==> config.mk <==
export PLATFORM = ihp-sg13g2
export DESIGN_NAME = seg_scan_ctrl
export DESIGN_NICKNAME = d
export VERILOG_FILES = /design/src/rtl/seg_scan_ctrl.sv
export SDC_FILE = /design/constraint.sdc
export NUM_CORES = 1
export LEC_CHECK = 0
export BUFFER_PORTS_ARGS = -buffer_cell sg13g2_buf_2
export CORE_ASPECT_RATIO = 0.75
export CORE_MARGIN = 25
export CORE_UTILIZATION = 58
export CTS_CLUSTER_DIAMETER = 50
export DETAILED_ROUTE_END_ITERATION = 8
export PLACE_DENSITY_LB_ADDON = 0.2
export REMOVE_ABC_BUFFERS = 1
export SYNTH_ARGS = -nofsm -noshare
export SYNTH_HDL_FRONTEND = slang
export SYNTH_SLANG_ARGS = --single-unit
==> constraint.sdc <==
create_clock -name clk_i -period 2.55 [get_ports clk_i]
set_input_delay 0.3825 -clock clk_i [delete_from_list [all_inputs] [get_ports clk_i]]
set_output_delay 0.3825 -clock clk_i [all_outputs]
set_load 0.01 [all_outputs]
==> src/rtl/seg_scan_ctrl.sv <==
// rtl/seg_scan_ctrl.sv - time-multiplexed 8-digit 7-segment scan controller
//
// Purpose: snapshots the digit nibbles, enables, decimal points and brightness
// once per frame, then drives one digit per slot. Each slot has a blank
// interval, an ON window of (b+1) brightness steps, and an OFF remainder.
//
// Ports:
//   clk_i          system clock
//   rst_ni         asynchronous active-low reset
//   seg_data_i     digit nibbles, [4i+3:4i] is digit i
//   data_en_i      per-digit enable
//   dp_en_i        per-digit decimal point
//   brightness_i   on-time in steps minus 1
//   seg_out_o      active-low segments, bit0=a .. bit6=g, bit7=dp
//   dig_sel_o      active-low digit select
//   frame_start_o  one-cycle pulse on the first cycle of slot 0
module seg_scan_ctrl #(
  parameter int unsigned BLANK_CYCLES = 120,
  parameter int unsigned STEP_CYCLES  = 742
) (
  input  logic        clk_i,
  input  logic        rst_ni,
  input  logic [31:0] seg_data_i,
  input  logic [7:0]  data_en_i,
  input  logic [7:0]  dp_en_i,
  input  logic [3:0]  brightness_i,
  output logic [7:0]  seg_out_o,
  output logic [7:0]  dig_sel_o,
  output logic        frame_start_o
);

  localparam int unsigned CMAX = (BLANK_CYCLES > STEP_CYCLES) ? BLANK_CYCLES : STEP_CYCLES;
  localparam int unsigned CW   = (CMAX > 1) ? $clog2(CMAX) : 1;

  typedef enum logic [1:0] {S_LOAD, S_BLANK, S_ON, S_OFF} state_e;

  state_e        state_q, state_d;
  logic [CW-1:0] cyc_q, cyc_d;
  logic [3:0]    step_q, step_d;
  logic [2:0]    digit_q, digit_d;
  logic [31:0]   sd_q;
  logic [7:0]    en_q, dp_q;
  logic [3:0]    br_q;
  logic [7:0]    seg_q, seg_d, dig_q, dig_d;
  logic          fs_q;
  logic          load, slot_end;

  function automatic logic [6:0] hex7(input logic [3:0] n);
    case (n)
      4'h0: hex7 = 7'h40;  4'h1: hex7 = 7'h79;  4'h2: hex7 = 7'h24;  4'h3: hex7 = 7'h30;
      4'h4: hex7 = 7'h19;  4'h5: hex7 = 7'h12;  4'h6: hex7 = 7'h02;  4'h7: hex7 = 7'h78;
      4'h8: hex7 = 7'h00;  4'h9: hex7 = 7'h10;  4'hA: hex7 = 7'h08;  4'hB: hex7 = 7'h03;
      4'hC: hex7 = 7'h46;  4'hD: hex7 = 7'h21;  4'hE: hex7 = 7'h06;  default: hex7 = 7'h0E;
    endcase
  endfunction

  always_comb begin
    state_d  = state_q;
    cyc_d    = cyc_q;
    step_d   = step_q;
    digit_d  = digit_q;
    load     = 1'b0;
    slot_end = 1'b0;
    case (state_q)
      S_LOAD: begin
        state_d = S_BLANK;
        cyc_d   = '0;
        step_d  = '0;
        digit_d = '0;
        load    = 1'b1;
      end
      S_BLANK: begin
        if (cyc_q == CW'(BLANK_CYCLES - 1)) begin
          state_d = S_ON;
          cyc_d   = '0;
          step_d  = '0;
        end else begin
          cyc_d = cyc_q + CW'(1);
        end
      end
      S_ON: begin
        if (cyc_q == CW'(STEP_CYCLES - 1)) begin
          cyc_d = '0;
          if (step_q == 4'hF) begin
            // Full brightness: no OFF interval, go straight to the next slot.
            slot_end = 1'b1;
          end else begin
            step_d = step_q + 4'd1;
            if (step_q == br_q) state_d = S_OFF;
          end
        end else begin
          cyc_d = cyc_q + CW'(1);
        end
      end
      default: begin
        if (cyc_q == CW'(STEP_CYCLES - 1)) begin
          cyc_d = '0;
          if (step_q == 4'hF) slot_end = 1'b1;
          else                step_d   = step_q + 4'd1;
        end else begin
          cyc_d = cyc_q + CW'(1);
        end
      end
    endcase

    if (slot_end) begin
      state_d = S_BLANK;
      cyc_d   = '0;
      step_d  = '0;
      digit_d = digit_q + 3'd1;
      load    = (digit_q == 3'd7);
    end

    // Outputs are registered from the next state so they line up with it.
    seg_d = 8'hFF;
    dig_d = 8'hFF;
    if (state_d == S_ON && en_q[digit_d]) begin
      dig_d = ~(8'h01 << digit_d);
      seg_d = {~dp_q[digit_d], hex7(sd_q[4*digit_d +: 4])};
    end
  end

  always_ff @(posedge clk_i or negedge rst_ni) begin
    if (!rst_ni) begin
      state_q <= S_LOAD;
      cyc_q   <= '0;
      step_q  <= '0;
      digit_q <= '0;
      sd_q    <= '0;
      en_q    <= '0;
      dp_q    <= '0;
      br_q    <= '0;
      seg_q   <= 8'hFF;
      dig_q   <= 8'hFF;
      fs_q    <= 1'b0;
    end else begin
      state_q <= state_d;
      cyc_q   <= cyc_d;
      step_q  <= step_d;
      digit_q <= digit_d;
      seg_q   <= seg_d;
      dig_q   <= dig_d;
      fs_q    <= load;
      if (load) begin
        sd_q <= seg_data_i;
        en_q <= data_en_i;
        dp_q <= dp_en_i;
        br_q <= brightness_i;
      end
    end
  end

  assign seg_out_o     = seg_q;
  assign dig_sel_o     = dig_q;
  assign frame_start_o = fs_q;

endmodule

; Word-level counts from Yosys, hierarchy flattened
; Memories as Yosys holds them, arrays and structs flattened.
; Index checks and enable logic that the tools add are counted.
[op_classes]
addsub = 3
order_cmp = 1
eq_ne = 10
n_shift = 2
mux = 28
bitwise_logic = 2
n_reduce_logical = 5
[op_table]
columns = operator, count
row1 = indexed part select 32 x 6 -> 4 bit, 1
row2 = two-way mux 10 bit, 3
row3 = one-hot mux 10 bit (2 select lines), 1
row4 = two-way mux 4 bit, 4
row5 = two-way mux 8 bit, 2
row6 = adder 10 x 1 -> 10 bit (second input constant), 1
row7 = equality test 10 bit (second input constant), 1
row8 = equality test 10 x 7 -> 1 bit (second input constant), 1
row9 = two-way mux 2 bit, 5
row10 = NOT 8 bit, 1
row11 = one-hot mux 4 bit (2 select lines), 1
row12 = << shifter 1 x 3 -> 8 bit (first input constant), 1
row13 = two-way mux 1 bit, 7
row14 = binary-select mux 1 bit (select 3 bit), 2
row15 = two-way mux 3 bit, 2
row16 = one-hot mux 2 bit (3 select lines), 1
row17 = adder 4 x 1 -> 4 bit (second input constant), 1
row18 = equality test 2 bit (second input constant), 2
row19 = equality test 4 bit, 1
row20 = equality test 4 bit (second input constant), 1
row21 = less-than comparator 3 x 4 -> 1 bit (second input constant), 1
row22 = != test 4 x 2 -> 1 bit (second input constant), 1
row23 = nonzero test 4 bit, 1
row24 = adder 3 x 1 -> 3 bit (second input constant), 1
row25 = other kinds (8), 8
[word_totals]
ff_bits = 88
rom_bits = 112
inputBits = 54
out_inout_bits = 17
elab_cells = 63
memories = 1
[memory_table]
columns = memory, words, width, read_ports, rd_ports_with_merged_regs, write_ports, line_no
row1 = (no name shown), 16, 7, 1, 0, 0, 49  ; case (n)

; Longest topological paths before layout
; Gate-level depths: netlist of run 1.
[logic_depth]
ltp_word = 9
mapped_depth = 13
ltp_nobuf = 10

; Worst setup path before layout of run 1
; No wires, ideal clock.
[synth_path]
kind = reg2reg
startpoint = register step_q[0]
endpoint = register seg_q[1], in the netlist seg_out_o[1]
setup_ns = 0.138
arrival_ns = 1.672
required_time_ns = 2.412
path_slack_ns = 0.740
path_stages_with_launch = 14
n_path_buf = 4
synth_period_minus_slack_ns = 1.810
path_cell_list = dfrbpq_1 -> buf_8 -> nand4_1 -> nor3_2 -> and2_1 -> buf_8 -> buf_8 -> nor3_1 -> or4_1 -> mux4_1 -> buf_4 -> and2_2 -> a21o_1 -> a221oi_1
[synth_via]
elab_chain_len = 9
word_cells_on_any_way = 18
cone_classes = eq/ne (3) / shift (1) / mux (12) / reduce/logical (1) / memory (1)
[synth_lines]
columns = element, line_no
row1 = "start, declared", 39  ; logic [3:0] step_q, step_d;
row2 = "start signal, assigned", 139  ; step_q <= step_d;
row3 = "parallel branches: the longest is 8 deep, another holds memory read (16 x 7 bit)", n/a
row4 = two-way mux 8 bit *, 117  ; if (state_d == S_ON && en_q[digit_d]) begin
row5 = "end signal, assigned", 141  ; seg_q <= seg_d;
row6 = "end, declared", 44  ; logic [7:0] seg_q, seg_d, dig_q, dig_d;
; Every way passes the cells marked *. The select of a mux whose other input is x is not followed.
; A chain may end at the register's enable or synchronous reset.

; Final worst setup path of run 1
[layout_path]
startpoint = register cyc_q[5]
endpoint = register seg_q[5], in the netlist seg_out_o[5]
[layout_via]
elab_chain_len = 8
word_cells_on_any_way = 16
cone_classes = eq/ne (3) / shift (1) / mux (10) / reduce/logical (1) / memory (1)
[layout_lines]
columns = element, line_no
row1 = "start, declared", 38  ; logic [CW-1:0] cyc_q, cyc_d;
row2 = "start signal, assigned", 138  ; cyc_q <= cyc_d;
row3 = "parallel branches: the longest is 7 deep, another holds memory read (16 x 7 bit)", n/a
row4 = two-way mux 8 bit *, 117
; Marked as above.

==> run_results.csv, run 1 <==
group,metric,value,unit
run_status,outcome,"complete, but fails checks",
run_status,violations,"max-fanout violations",
sta,clock.fmax,435,MHz
sta,tightest_slew,0.331,ns
sta,setup_viol,0,
layout,diodes,0,
clocking,path_clk_slew,0.03,ns
sta,slew_headroom,0.868,
detailed_routing,detailroute.via_count,3474,
clocking,clkLatencyLatePin,0.30,ns
detailed_routing,finalWirelength,15200,µm
min_path,min_from,"seg_data_i[19]",
detailed_routing,drt-initial-drc-count,148,
synthesis,synth_top_area_frac,0.502,
clocking,cts_buffer_depth,2,
clocking,cts_resized,0,
placed_design,hpwl,12000,µm
critical_path,crit_path_max_fanout,8,
critical_path,criticalPathCategory,"register to register",
sta,fin_skew,0.0172,ns
global_routing,grt-ovfl-total,0,
global_routing,grt_max_degree,17,
critical_path,worst-endpoint-required,2.71,ns
global_routing,grt_pass1_wl,23900,µm
global_routing,grt_antenna_before_repair,0,
detailed_routing,viasPerCell,6.32,
sta,drv_slew,0,
floorplan,num_tap_cells,0,
placed_design,io_buffers,70,
run,cap_violations,0,
critical_path,end_kind,"register",
floorplan,fp.dieH,155,µm
synthesis,ys_top_cells_by_area,"dfrbpq_1 50%, mux2_1 14%, nand2_1 3.0%, mux4_1 2.7%, nor3_1 2.2%",
layout,layout.nets,598,
layout,finalInstanceArea,9940,µm²
critical_path,cp.arrival,2.46,ns
min_path,hold_class,"input port to register",
synthesis,synthCells,442,
floorplan,dieArea,29600,µm²
critical_path,path_cells,"nand2_1 > nor3_2 > and2_1 > buf_1 > buf_1 > nor3_1 > or4_1 > mux4_1 > buf_1 > nand2_1 > nor2_1 > a221oi_1",
min_path,min_path_cells,3,
global_routing,grt_pass1_vias,3686,
clocking,cts_buffers,17,
placed_design,placed_cell_area,9150,µm²
floorplan,io-pin-count,71,
critical_path,rrSetupSlack,0.25,ns
sta,rsz0062_at_grt,"no",
critical_path,cp_slowest_cell,"nor3_2",
synthesis,syn_area_per_cell,19.4,µm²
min_path,min_to,"sd_q[19]",
sta,finalHoldViolations,0,
critical_path,rr_worst_depth,12,
synthesis,yosysMostFrequentCell,"dfrbpq_1",
detailed_routing,wl_per_cell,27.7,µm
critical_path,crit_top_cell,"buf_1",
synthesis,yosysSeqAreaShare,0.502,
global_routing,track_usage,0.0701,
sta,period_share,0.901,
synthesis,synthDistinctLibCells,41,
synthesis,ys_ff_latch,88,
sta,fin_setup_tns,0,ns
synthesis,netlist_area,8580,µm²
sta,timing.final.crit_period,2.30,ns
placed_design,place.gp.congestion,0.497,
clocking,htreeDepth,4,
sta,drv_fanout,1,
floorplan,start_util,0.602,
pwr,powerDensity,340,nW/µm²
floorplan,core,14300,µm²
floorplan,die_w,190,µm
critical_path,rr_endpoint,"seg_out_o[5]",
synthesis,yosys-top-cells-count,"88 x dfrbpq_1, 66 x mux2_1, 35 x nand2_1, 28 x inv_1, 21 x nor3_1",
pwr,power.leakage,340,nW
layout,synthToLayoutAreaGrowth,15.9,%
clocking,cts_tree,"built",
detailed_routing,drt_first_pass_iters,4,
critical_path,cp_slowest_stage_delay,0.28,ns
critical_path,r2r-start,"cyc_q[5]",
synthesis,ys_warn_count,1,
clocking,clock_sinks,88,
clocking,postCtsSetupBuffers,0,
clocking,hold_buffers,0,
synthesis,synth_area_leader_cell,"dfrbpq_1",
detailed_routing,remaining_drc_errors,0,
synthesis,ys.flop_type,"dfrbpq_1",
pwr,peakVddDrop,0.00525,V
clocking,clockRootBuffer,"buf_8",
critical_path,critPathLaunchType,"register",
floorplan,rows,27,
layout,drive_gt1_frac,0.187,
detailed_routing,ant_nets,0,
stage by stage:
stage	hold WS [ns]	setup slack (ns)	util	std cells	total power, mW
after floorplan	0.268	0.0881	-	410	1.96
after CTS	0.237	0.275	0.698	550	3.40
after detailed placement	0.290	0.281	0.642	525	2.03
after global placement	0.279	0.359	0.642	525	2.02
after global routing	0.238	0.0950	0.698	550	3.47
final	0.247	0.252	0.698	550	3.38
state kept, by name, indices dropped and copies added, names as in the netlist:
register / count
digit_q: 3
state_q: 2
frame_start_o: 1
seg_out_o: 8
dp_q: 8
sd_q: 32
dig_sel_o: 8
br_q: 4
cyc_q: 10
step_q: 4
en_q: 8
final cells by class:
cell class              count  area [µm²]
inverters                  30         171
clock buffers              17         749
flip-flops and latches     88        4310
multi-input cells         292        3710
fillers                   635        4310
repair buffers            115         965
clock inverters             8        43.5
where the power goes:
group          total [mW]  switching, mW  internal (mW)
sequential           1.89         0.0176           1.87
combinational       0.121         0.0540         0.0670
clock                1.37          0.423          0.948
total                3.38          0.495           2.89
worst max-delay path by stage:
stage,from,endpoint,cells after the start
after floorplan,cyc_q[1],seg_out_o[1],9
after global placement,cyc_q[5],seg_out_o[1],10
after detailed placement,cyc_q[5],seg_out_o[5],12
after CTS,cyc_q[5],seg_out_o[5],12
after global routing,cyc_q[5],seg_out_o[0],10
final,cyc_q[5],seg_out_o[5],12
worst max-delay path: cells and delay by family, from the launching register on:
| kind | cells | cell delay, ns |
|---|---|---|
| AND/OR/NAND/NOR | 7 | 1.09 |
| buffers and inverters | 3 | 0.50 |
| multiplexers | 1 | 0.22 |
| flip-flops | 1 | 0.21 |
| AO/OA/AOI/OAI | 1 | 0.16 |
placed cells by master (no fill, tap or decap), types with 2 or more instances in the layout:
cell      netlist  layout
dfrbpq_1       88      88
buf_2           8      72
mux2_1         66      66
buf_1          14      43
inv_1          28      36
nand2_1        35      35
nor3_1         21      21
o21ai_1        19      19
nor2_1         18      18
buf_16          1      16
nand3_1        12      12
a21o_1         11      11
nand4_1        11      11
and4_1         10      10
xor2_1         10      10
and2_1          9       9
a21oi_1         9       9
nand2b_1        7       7
xnor2_1         7       7
or4_1           6       6
mux4_1          6       6
nor4_1          5       5
or2_1           4       4
a221oi_1        4       4
nor3_2          3       3
nand3b_1        3       3
nor4_2          3       3
nor2b_1         3       3
or3_1           2       2
kinds of logic (layout without fill, tap and decap cells):
group | count (synthesis) | in the layout | synth area share
AO/OA/AOI/OAI | 45 | 45 | 0.0556
XOR/XNOR | 17 | 17 | 0.0288
buffers and inverters | 62 | 170 | 0.0660
flip-flops | 88 | 88 | 0.502
multiplexers | 73 | 73 | 0.168
AND/OR/NAND/NOR | 157 | 157 | 0.179
metal layers:
| metal | wire [µm] | GRT usage |
|---|---|---|
| Metal2 | 7870 | 0.171 |
| Metal3 | 6950 | 0.116 |
| Metal4 | 384 | 0 |
| Metal5 | 0 | 0 |
Note: power is estimated with default switching activity, not from simulation.
==> run 2: changes to the inputs <==
--- a/config.mk
+++ b/config.mk
@@ -5,10 +5,11 @@
 export SDC_FILE = /design/constraint.sdc
 export NUM_CORES = 1
 export LEC_CHECK = 0
+export ABC_AREA = 1
 export BUFFER_PORTS_ARGS = -buffer_cell sg13g2_buf_2
 export CORE_ASPECT_RATIO = 0.75
 export CORE_MARGIN = 25
-export CORE_UTILIZATION = 58
+export CORE_UTILIZATION = 61
 export CTS_CLUSTER_DIAMETER = 50
 export DETAILED_ROUTE_END_ITERATION = 8
 export PLACE_DENSITY_LB_ADDON = 0.2
==> constraint.sdc (replaced) <==
create_clock -name clk_i -period 2.7 [get_ports clk_i]
set_input_delay 0.405 -clock clk_i [delete_from_list [all_inputs] [get_ports clk_i]]
set_output_delay 0.405 -clock clk_i [all_outputs]
set_load 0.01 [all_outputs]
==> run 2 against run 1 <==
Against the previous run:
- the run still ends with max-fanout violations unresolved
- setup slack gained 0.13 ns
- register-to-register slack improved by 0.13 ns
- non-clock buffer count decreased by 19
- utilization up 3.1 points
- largest power group unchanged
- total power is 21% lower
- critical path type unchanged
==> run_results.csv, run 2 <==
group,metric,value,unit
run_status,outcome,"complete, but fails checks",
run_status,violations,"max-fanout violations",
layout,fill_cells,546,
detailed_routing,remaining_drc_errors,0,
sta,rsz0062_at_grt,"no",
placed_design,dp_cells,530,
synthesis,ys_top_cells_by_area,"dfrbpq_1 55%, mux2_1 12%, nand2_1 7.2%, nor2_1 4.2%, inv_1 2.5%",
pwr,p_sw,385,µW
critical_path,cp_slowest_cell,"nand3_1",
pwr,p_clk_frac,0.294,
detailed_routing,drt-initial-drc-count,193,
global_routing,grt_pass1_vias,3548,
layout,synthToLayoutAreaGrowth,14.4,%
clocking,cts_tree,"built",
detailed_routing,ant_nets,0,
clocking,clock_sinks,88,
clocking,cts_buffer_depth,2,
synthesis,syn_area_per_cell,17.6,µm²
floorplan,dieArea,26800,µm²
floorplan,num_tap_cells,0,
synthesis,yosys-top-cells-count,"88 x dfrbpq_1, 78 x nand2_1, 51 x mux2_1, 45 x nor2_1, 36 x inv_1",
sta,fin_skew,0.00337,ns
synthesis,ys_warn_count,1,
sta,setup_viol,0,
sta,drv_fanout,1,
critical_path,crit_top_cell,"nand2_2",
sta,drv_slew,0,
layout,diodes,0,
synthesis,netlist_area,7820,µm²
sta,finalHoldViolations,0,
global_routing,grt_antenna_before_repair,0,
synthesis,yosysMostFrequentCell,"dfrbpq_1",
detailed_routing,finalWirelength,14000,µm
pwr,p_total,2.66,mW
layout,largestRegisters,"sd_q x32, cyc_q x10",
placed_design,io_buffers,70,
sta,tightest_slew,0.270,ns
sta,period_share,0.860,
synthesis,synth_area_leader_cell,"dfrbpq_1",
floorplan,fp.dieH,148,µm
layout,largest_reg_flops,32,
critical_path,criticalPathCategory,"register to register",
clocking,hold_buffers,0,
sta,clock.fmax,431,MHz
sta,timing.final.crit_period,2.32,ns
placed_design,place.gp.congestion,0.514,
min_path,hold_class,"input port to register",
pwr,intPower,2.27,mW
layout,top_register,"sd_q",
clocking,path_clk_slew,0.04,ns
clocking,cts_buffers,17,
sta,fin_setup_tns,0,ns
global_routing,track_usage,0.0721,
layout,seqCellArea,4310,µm²
detailed_routing,wl_metal3,7130,µm
layout,layout.nets,603,
detailed_routing,drt_first_pass_iters,4,
critical_path,path_delay_family,"simple AND/OR/NAND/NOR gates",
critical_path,critPathLaunchType,"register",
pwr,p_comb_frac,0.035,
detailed_routing,wl_per_cell,25.2,µm
clocking,postCtsSetupBuffers,0,
detailed_routing,metal2_length,6720,µm
critical_path,path_cells,"nand2_2 > nor2_1 > nand2_1 > nor3_2 > nand3_1 > nand2_2 > nand3_1 > nor2_2 > buf_1 > nand2_2 > nand3_1 > inv_2 > nor2_2 > nand2_2 > a21oi_2 > nand2_1 > nor2b_1",
critical_path,end_kind,"register",
floorplan,start_util,0.636,
synthesis,synth_top_area_frac,0.551,
pwr,peakVddDrop,0.00635,V
global_routing,grt_max_degree,17,
synthesis,ys.flop_type,"dfrbpq_1",
layout,layout_commonest_cell,"dfrbpq_1",
clocking,cts_resized,0,
pwr,p_seq_frac,0.671,
pwr,power.leakage,266,nW
layout,final_core_utilization,0.728,
clocking,clkLatencyLatePin,0.33,ns
global_routing,grt-ovfl-total,0,
synthesis,ys_ff_latch,88,
pwr,swShare,0.145,
floorplan,die_w,181,µm
floorplan,io-pin-count,71,
layout,drive_gt1_frac,0.236,
critical_path,cp_slowest_stage_delay,0.30,ns
layout,final_cell_mix,"88 x dfrbpq_1, 78 x nand2_1, 72 x buf_2",
detailed_routing,detailroute.via_count,3249,
critical_path,cp.arrival,2.54,ns
clocking,clockRootBuffer,"buf_4",
synthesis,synthDistinctLibCells,27,
detailed_routing,viasPerCell,5.85,
layout,multi_input_area,3090,µm²
pwr,powerDensity,297,nW/µm²
critical_path,crit_buf_inv,2,
critical_path,worst-endpoint-required,2.92,ns
clocking,htreeDepth,4,
detailed_routing,wl_metal4,135,µm
placed_design,hpwl,11300,µm
critical_path,crit_path_max_fanout,7,
sta,slew_headroom,0.892,
synthesis,synthCells,445,
global_routing,grt_pass1_wl,22300,µm
floorplan,rows,25,
layout,fin_cells,555,
floorplan,core,12300,µm²
run,cap_violations,0,
synthesis,yosysSeqAreaShare,0.551,
run 2: cell types whose count changed in the layout (fill, tap and decap cells not counted), sizes merged, moves of 12 or more:
cell | before | now
nand2 | 36 | 95
buf | 132 | 113
o21ai | 19 | 4
nor2 | 19 | 56
mux2 | 67 | 51
inv | 38 | 54
nor2b | 4 | 16
run 2: cell type report:
class                           instances  share of cell area
Sequential cell                        88               0.482
Multi-Input combinational cell        300               0.346
Clock inverter                          8             0.00487
Timing Repair Buffer                   96              0.0924
Clock buffer                           17              0.0438
Inverter                               46              0.0316
run 2: power groups by stage:
stage / clock, mW / sequential (mW) / combinational (mW)
2_1_floorplan: 0 / 1.79 / 0.0392
3_3_place_gp: 0 / 1.80 / 0.0886
3_5_place_dp: 0 / 1.80 / 0.0922
4_1_cts: 0.791 / 1.78 / 0.0930
5_1_grt: 0.850 / 1.78 / 0.102
6_report: 0.781 / 1.78 / 0.0927
run 2: cell families after synthesis:
group,count (synthesis),share of synthesized area
AO/OA/AOI/OAI,22,0.0285
XOR/XNOR,3,0.00557
buffers and inverters,57,0.0534
flip-flops,88,0.551
multiplexers,51,0.118
AND/OR/NAND/NOR,224,0.243
run 2: path summary, 6_finish.rpt:
kind                               start           end  slack (ns)  cells past startpoint
setup / recovery                cyc_q[0]  seg_out_o[0]        0.38                     17
hold / removal             seg_data_i[9]       sd_q[9]        0.26                      3
setup reg to reg                cyc_q[0]  seg_out_o[0]        0.38                     17
hold reg to reg                step_q[2]     step_q[2]        0.31                      2
max in group asynchronous         rst_ni      sd_q[22]        1.69                      4
min in group asynchronous         rst_ni       br_q[0]        0.30                      1
run 2: metrics by stage:
step                cell area, µm²  setup slack, ns  hold WS [ns]
CTS                           8950            0.412         0.242
global placement              8510            0.517         0.299
global route                  8950            0.171         0.234
detailed placement            8510            0.424         0.301
floorplan                     7690            0.614         0.281
finish                        8950            0.379         0.255
run 2: routing by layer:
| layer | GRT usage | share of wire | vias to the layer above |
|---|---|---|---|
| Metal5 | 0 | 0 | - |
| Metal4 | 0 | 0.0097 | 0 |
| Metal3 | 0.131 | 0.51 | 41 |
| Metal2 | 0.161 | 0.48 | 1463 |
| Metal1 | - | - | 1745 |
run 2: worst register-to-register path: cells and delay by family (launching register included):
| kind | cells | stage delay [ns] |
|---|---|---|
| and+or+nand+nor | 14 | 1.65 |
| buffers and inverters | 2 | 0.23 |
| DFF | 1 | 0.25 |
| AOI/OAI and AO/OA | 1 | 0.10 |
==> run 3: changes to the inputs <==
--- a/config.mk
+++ b/config.mk
@@ -8,7 +8,6 @@
 export ABC_AREA = 1
 export BUFFER_PORTS_ARGS = -buffer_cell sg13g2_buf_2
 export CORE_ASPECT_RATIO = 0.75
-export CORE_MARGIN = 25
 export CORE_UTILIZATION = 61
 export CTS_CLUSTER_DIAMETER = 50
 export DETAILED_ROUTE_END_ITERATION = 8
==> run 3 against run 2 <==
Against the previous run:
- the flow still finishes with violations (max-fanout violations)
- sequential share of layout area hardly changed
- final area hardly changed
- routed wire length is 2.7% lower
- sequential power hardly changed
- fmax is 3.3% lower
- setup slack worse by 0.080 ns
- largest cell class unchanged
- highest routed layer unchanged
==> run_results.csv, run 3 (synthesis gave the netlist of run 2 again) <==
group,metric,value,unit
sta,drv_fanout,1,
floorplan,dieArea,22100,µm²
layout,drive_gt1_frac,0.232,
placed_design,place.gp.congestion,0.523,
placed_design,hpwl,10700,µm
floorplan,rows,25,
pwr,power.leakage,269,nW
detailed_routing,ant_nets,0,
min_path,hold_class,"input port to register",
clocking,path_clk_slew,0.04,ns
floorplan,fp.dieH,133,µm
sta,rsz0062_at_grt,"no",
clocking,cts_resized,0,
detailed_routing,remaining_drc_errors,0,
detailed_routing,finalWirelength,13600,µm
critical_path,criticalPathCategory,"register to register",
detailed_routing,detailroute.via_count,3248,
layout,fin_cells,555,
sta,finalHoldViolations,0,
layout,final_core_utilization,0.728,
global_routing,grt_max_degree,17,
sta,slew_headroom,0.878,
clocking,cts_buffers,17,
global_routing,grt-ovfl-total,0,
sta,drv_slew,0,
sta,fin_setup_tns,0,ns
sta,fin_skew,0.00351,ns
sta,clock.fmax,416,MHz
sta,timing.final.crit_period,2.40,ns
global_routing,grt_pass1_wl,21600,µm
layout,largestRegisters,"sd_q x32, cyc_q x10",
clocking,clock_sinks,88,
floorplan,num_tap_cells,0,
detailed_routing,wl_per_cell,24.5,µm
layout,diodes,0,
detailed_routing,viasPerCell,5.85,
clocking,clockRootBuffer,"buf_4",
layout,largest_reg_flops,32,
critical_path,cp.arrival,2.62,ns
layout,layout_commonest_cell,"dfrbpq_1",
sta,tightest_slew,0.306,ns
clocking,postCtsSetupBuffers,0,
floorplan,io-pin-count,71,
critical_path,critPathLaunchType,"register",
detailed_routing,drt-initial-drc-count,181,
global_routing,track_usage,0.0863,
global_routing,grt_antenna_before_repair,0,
detailed_routing,drt_first_pass_iters,5,
clocking,cts_buffer_depth,2,
layout,layout.nets,603,
critical_path,end_kind,"register",
run_status,outcome,"complete, but fails checks",
global_routing,grt_pass1_vias,3558,
pwr,peakVddDrop,0.00317,V
run_status,violations,"max-fanout violations",
floorplan,start_util,0.636,
clocking,clkLatencyLatePin,0.34,ns
pwr,powerDensity,297,nW/µm²
clocking,hold_buffers,0,
critical_path,crit_path_max_fanout,7,
placed_design,io_buffers,70,
layout,synthToLayoutAreaGrowth,14.4,%
sta,setup_viol,0,
layout,top_register,"sd_q",
run,cap_violations,0,
critical_path,worst-endpoint-required,2.92,ns
clocking,htreeDepth,4,
floorplan,core,12300,µm²
placed_design,dp_cells,530,
clocking,cts_tree,"built",
layout,final_cell_mix,"88 x dfrbpq_1, 78 x nand2_1, 70 x buf_2",
floorplan,die_w,166,µm
sta,period_share,0.889,
[run 3: critical path, cell delays in order (launching register included)]
cell	delay, ns
dfrbpq_1	0.24
nand2_2	0.08
nor2_1	0.08
nand2_1	0.07
nor3_2	0.18
nand3_1	0.30
nand2_2	0.08
nand3_1	0.19
nor2_2	0.22
buf_1	0.20
nand2_2	0.07
nand3_1	0.09
inv_2	0.05
nor2_2	0.11
nand2_2	0.10
a21oi_2	0.09
nand2_1	0.06
nor2b_1	0.08
[run 3: area by class of cell]
type / instances / area, µm²
clock buffer: 17 / 392
clock inverter: 8 / 43.5
fill: 542 / 3350
inverter: 46 / 283
multi-input combinational: 300 / 3090
sequential: 88 / 4310
timing repair buffer: 96 / 824
[run 3: final timing paths]
kind | endpoint | startpoint | depth (start not counted) | slack (ns)
setup / recovery | seg_out_o[0] | cyc_q[6] | 17 | 0.30
hold / removal | sd_q[9] | seg_data_i[9] | 3 | 0.25
setup reg to reg | seg_out_o[0] | cyc_q[6] | 17 | 0.30
hold reg to reg | step_q[2] | step_q[2] | 2 | 0.32
max in group asynchronous | sd_q[26] | rst_ni | 3 | 1.82
min in group asynchronous | br_q[3] | rst_ni | 2 | 0.49
[run 3: routing by layer]
layer | up-vias | routed length [µm] | GRT usage
Metal5 | - | 0 | 0
Metal4 | 0 | 218 | 0
Metal3 | 46 | 6910 | 0.157
Metal2 | 1464 | 6480 | 0.191
Metal1 | 1738 | - | -
[run 3: power by group]
group	switching, mW	internal, mW
clock network	0.326	0.456
logic	0.0431	0.0487
registers	0.0161	1.77
[run 3: per-stage QoR]
step                area (µm²)  power, mW  setup WS [ns]  hold slack [ns]
floorplan                 7690       1.83          0.614            0.281
global placement          8510       1.89          0.521            0.301
detailed placement        8510       1.89          0.407            0.306
CTS                       8950       2.67          0.373            0.233
global route              8950       2.73         0.0680            0.228
finish                    8950       2.66          0.299            0.250
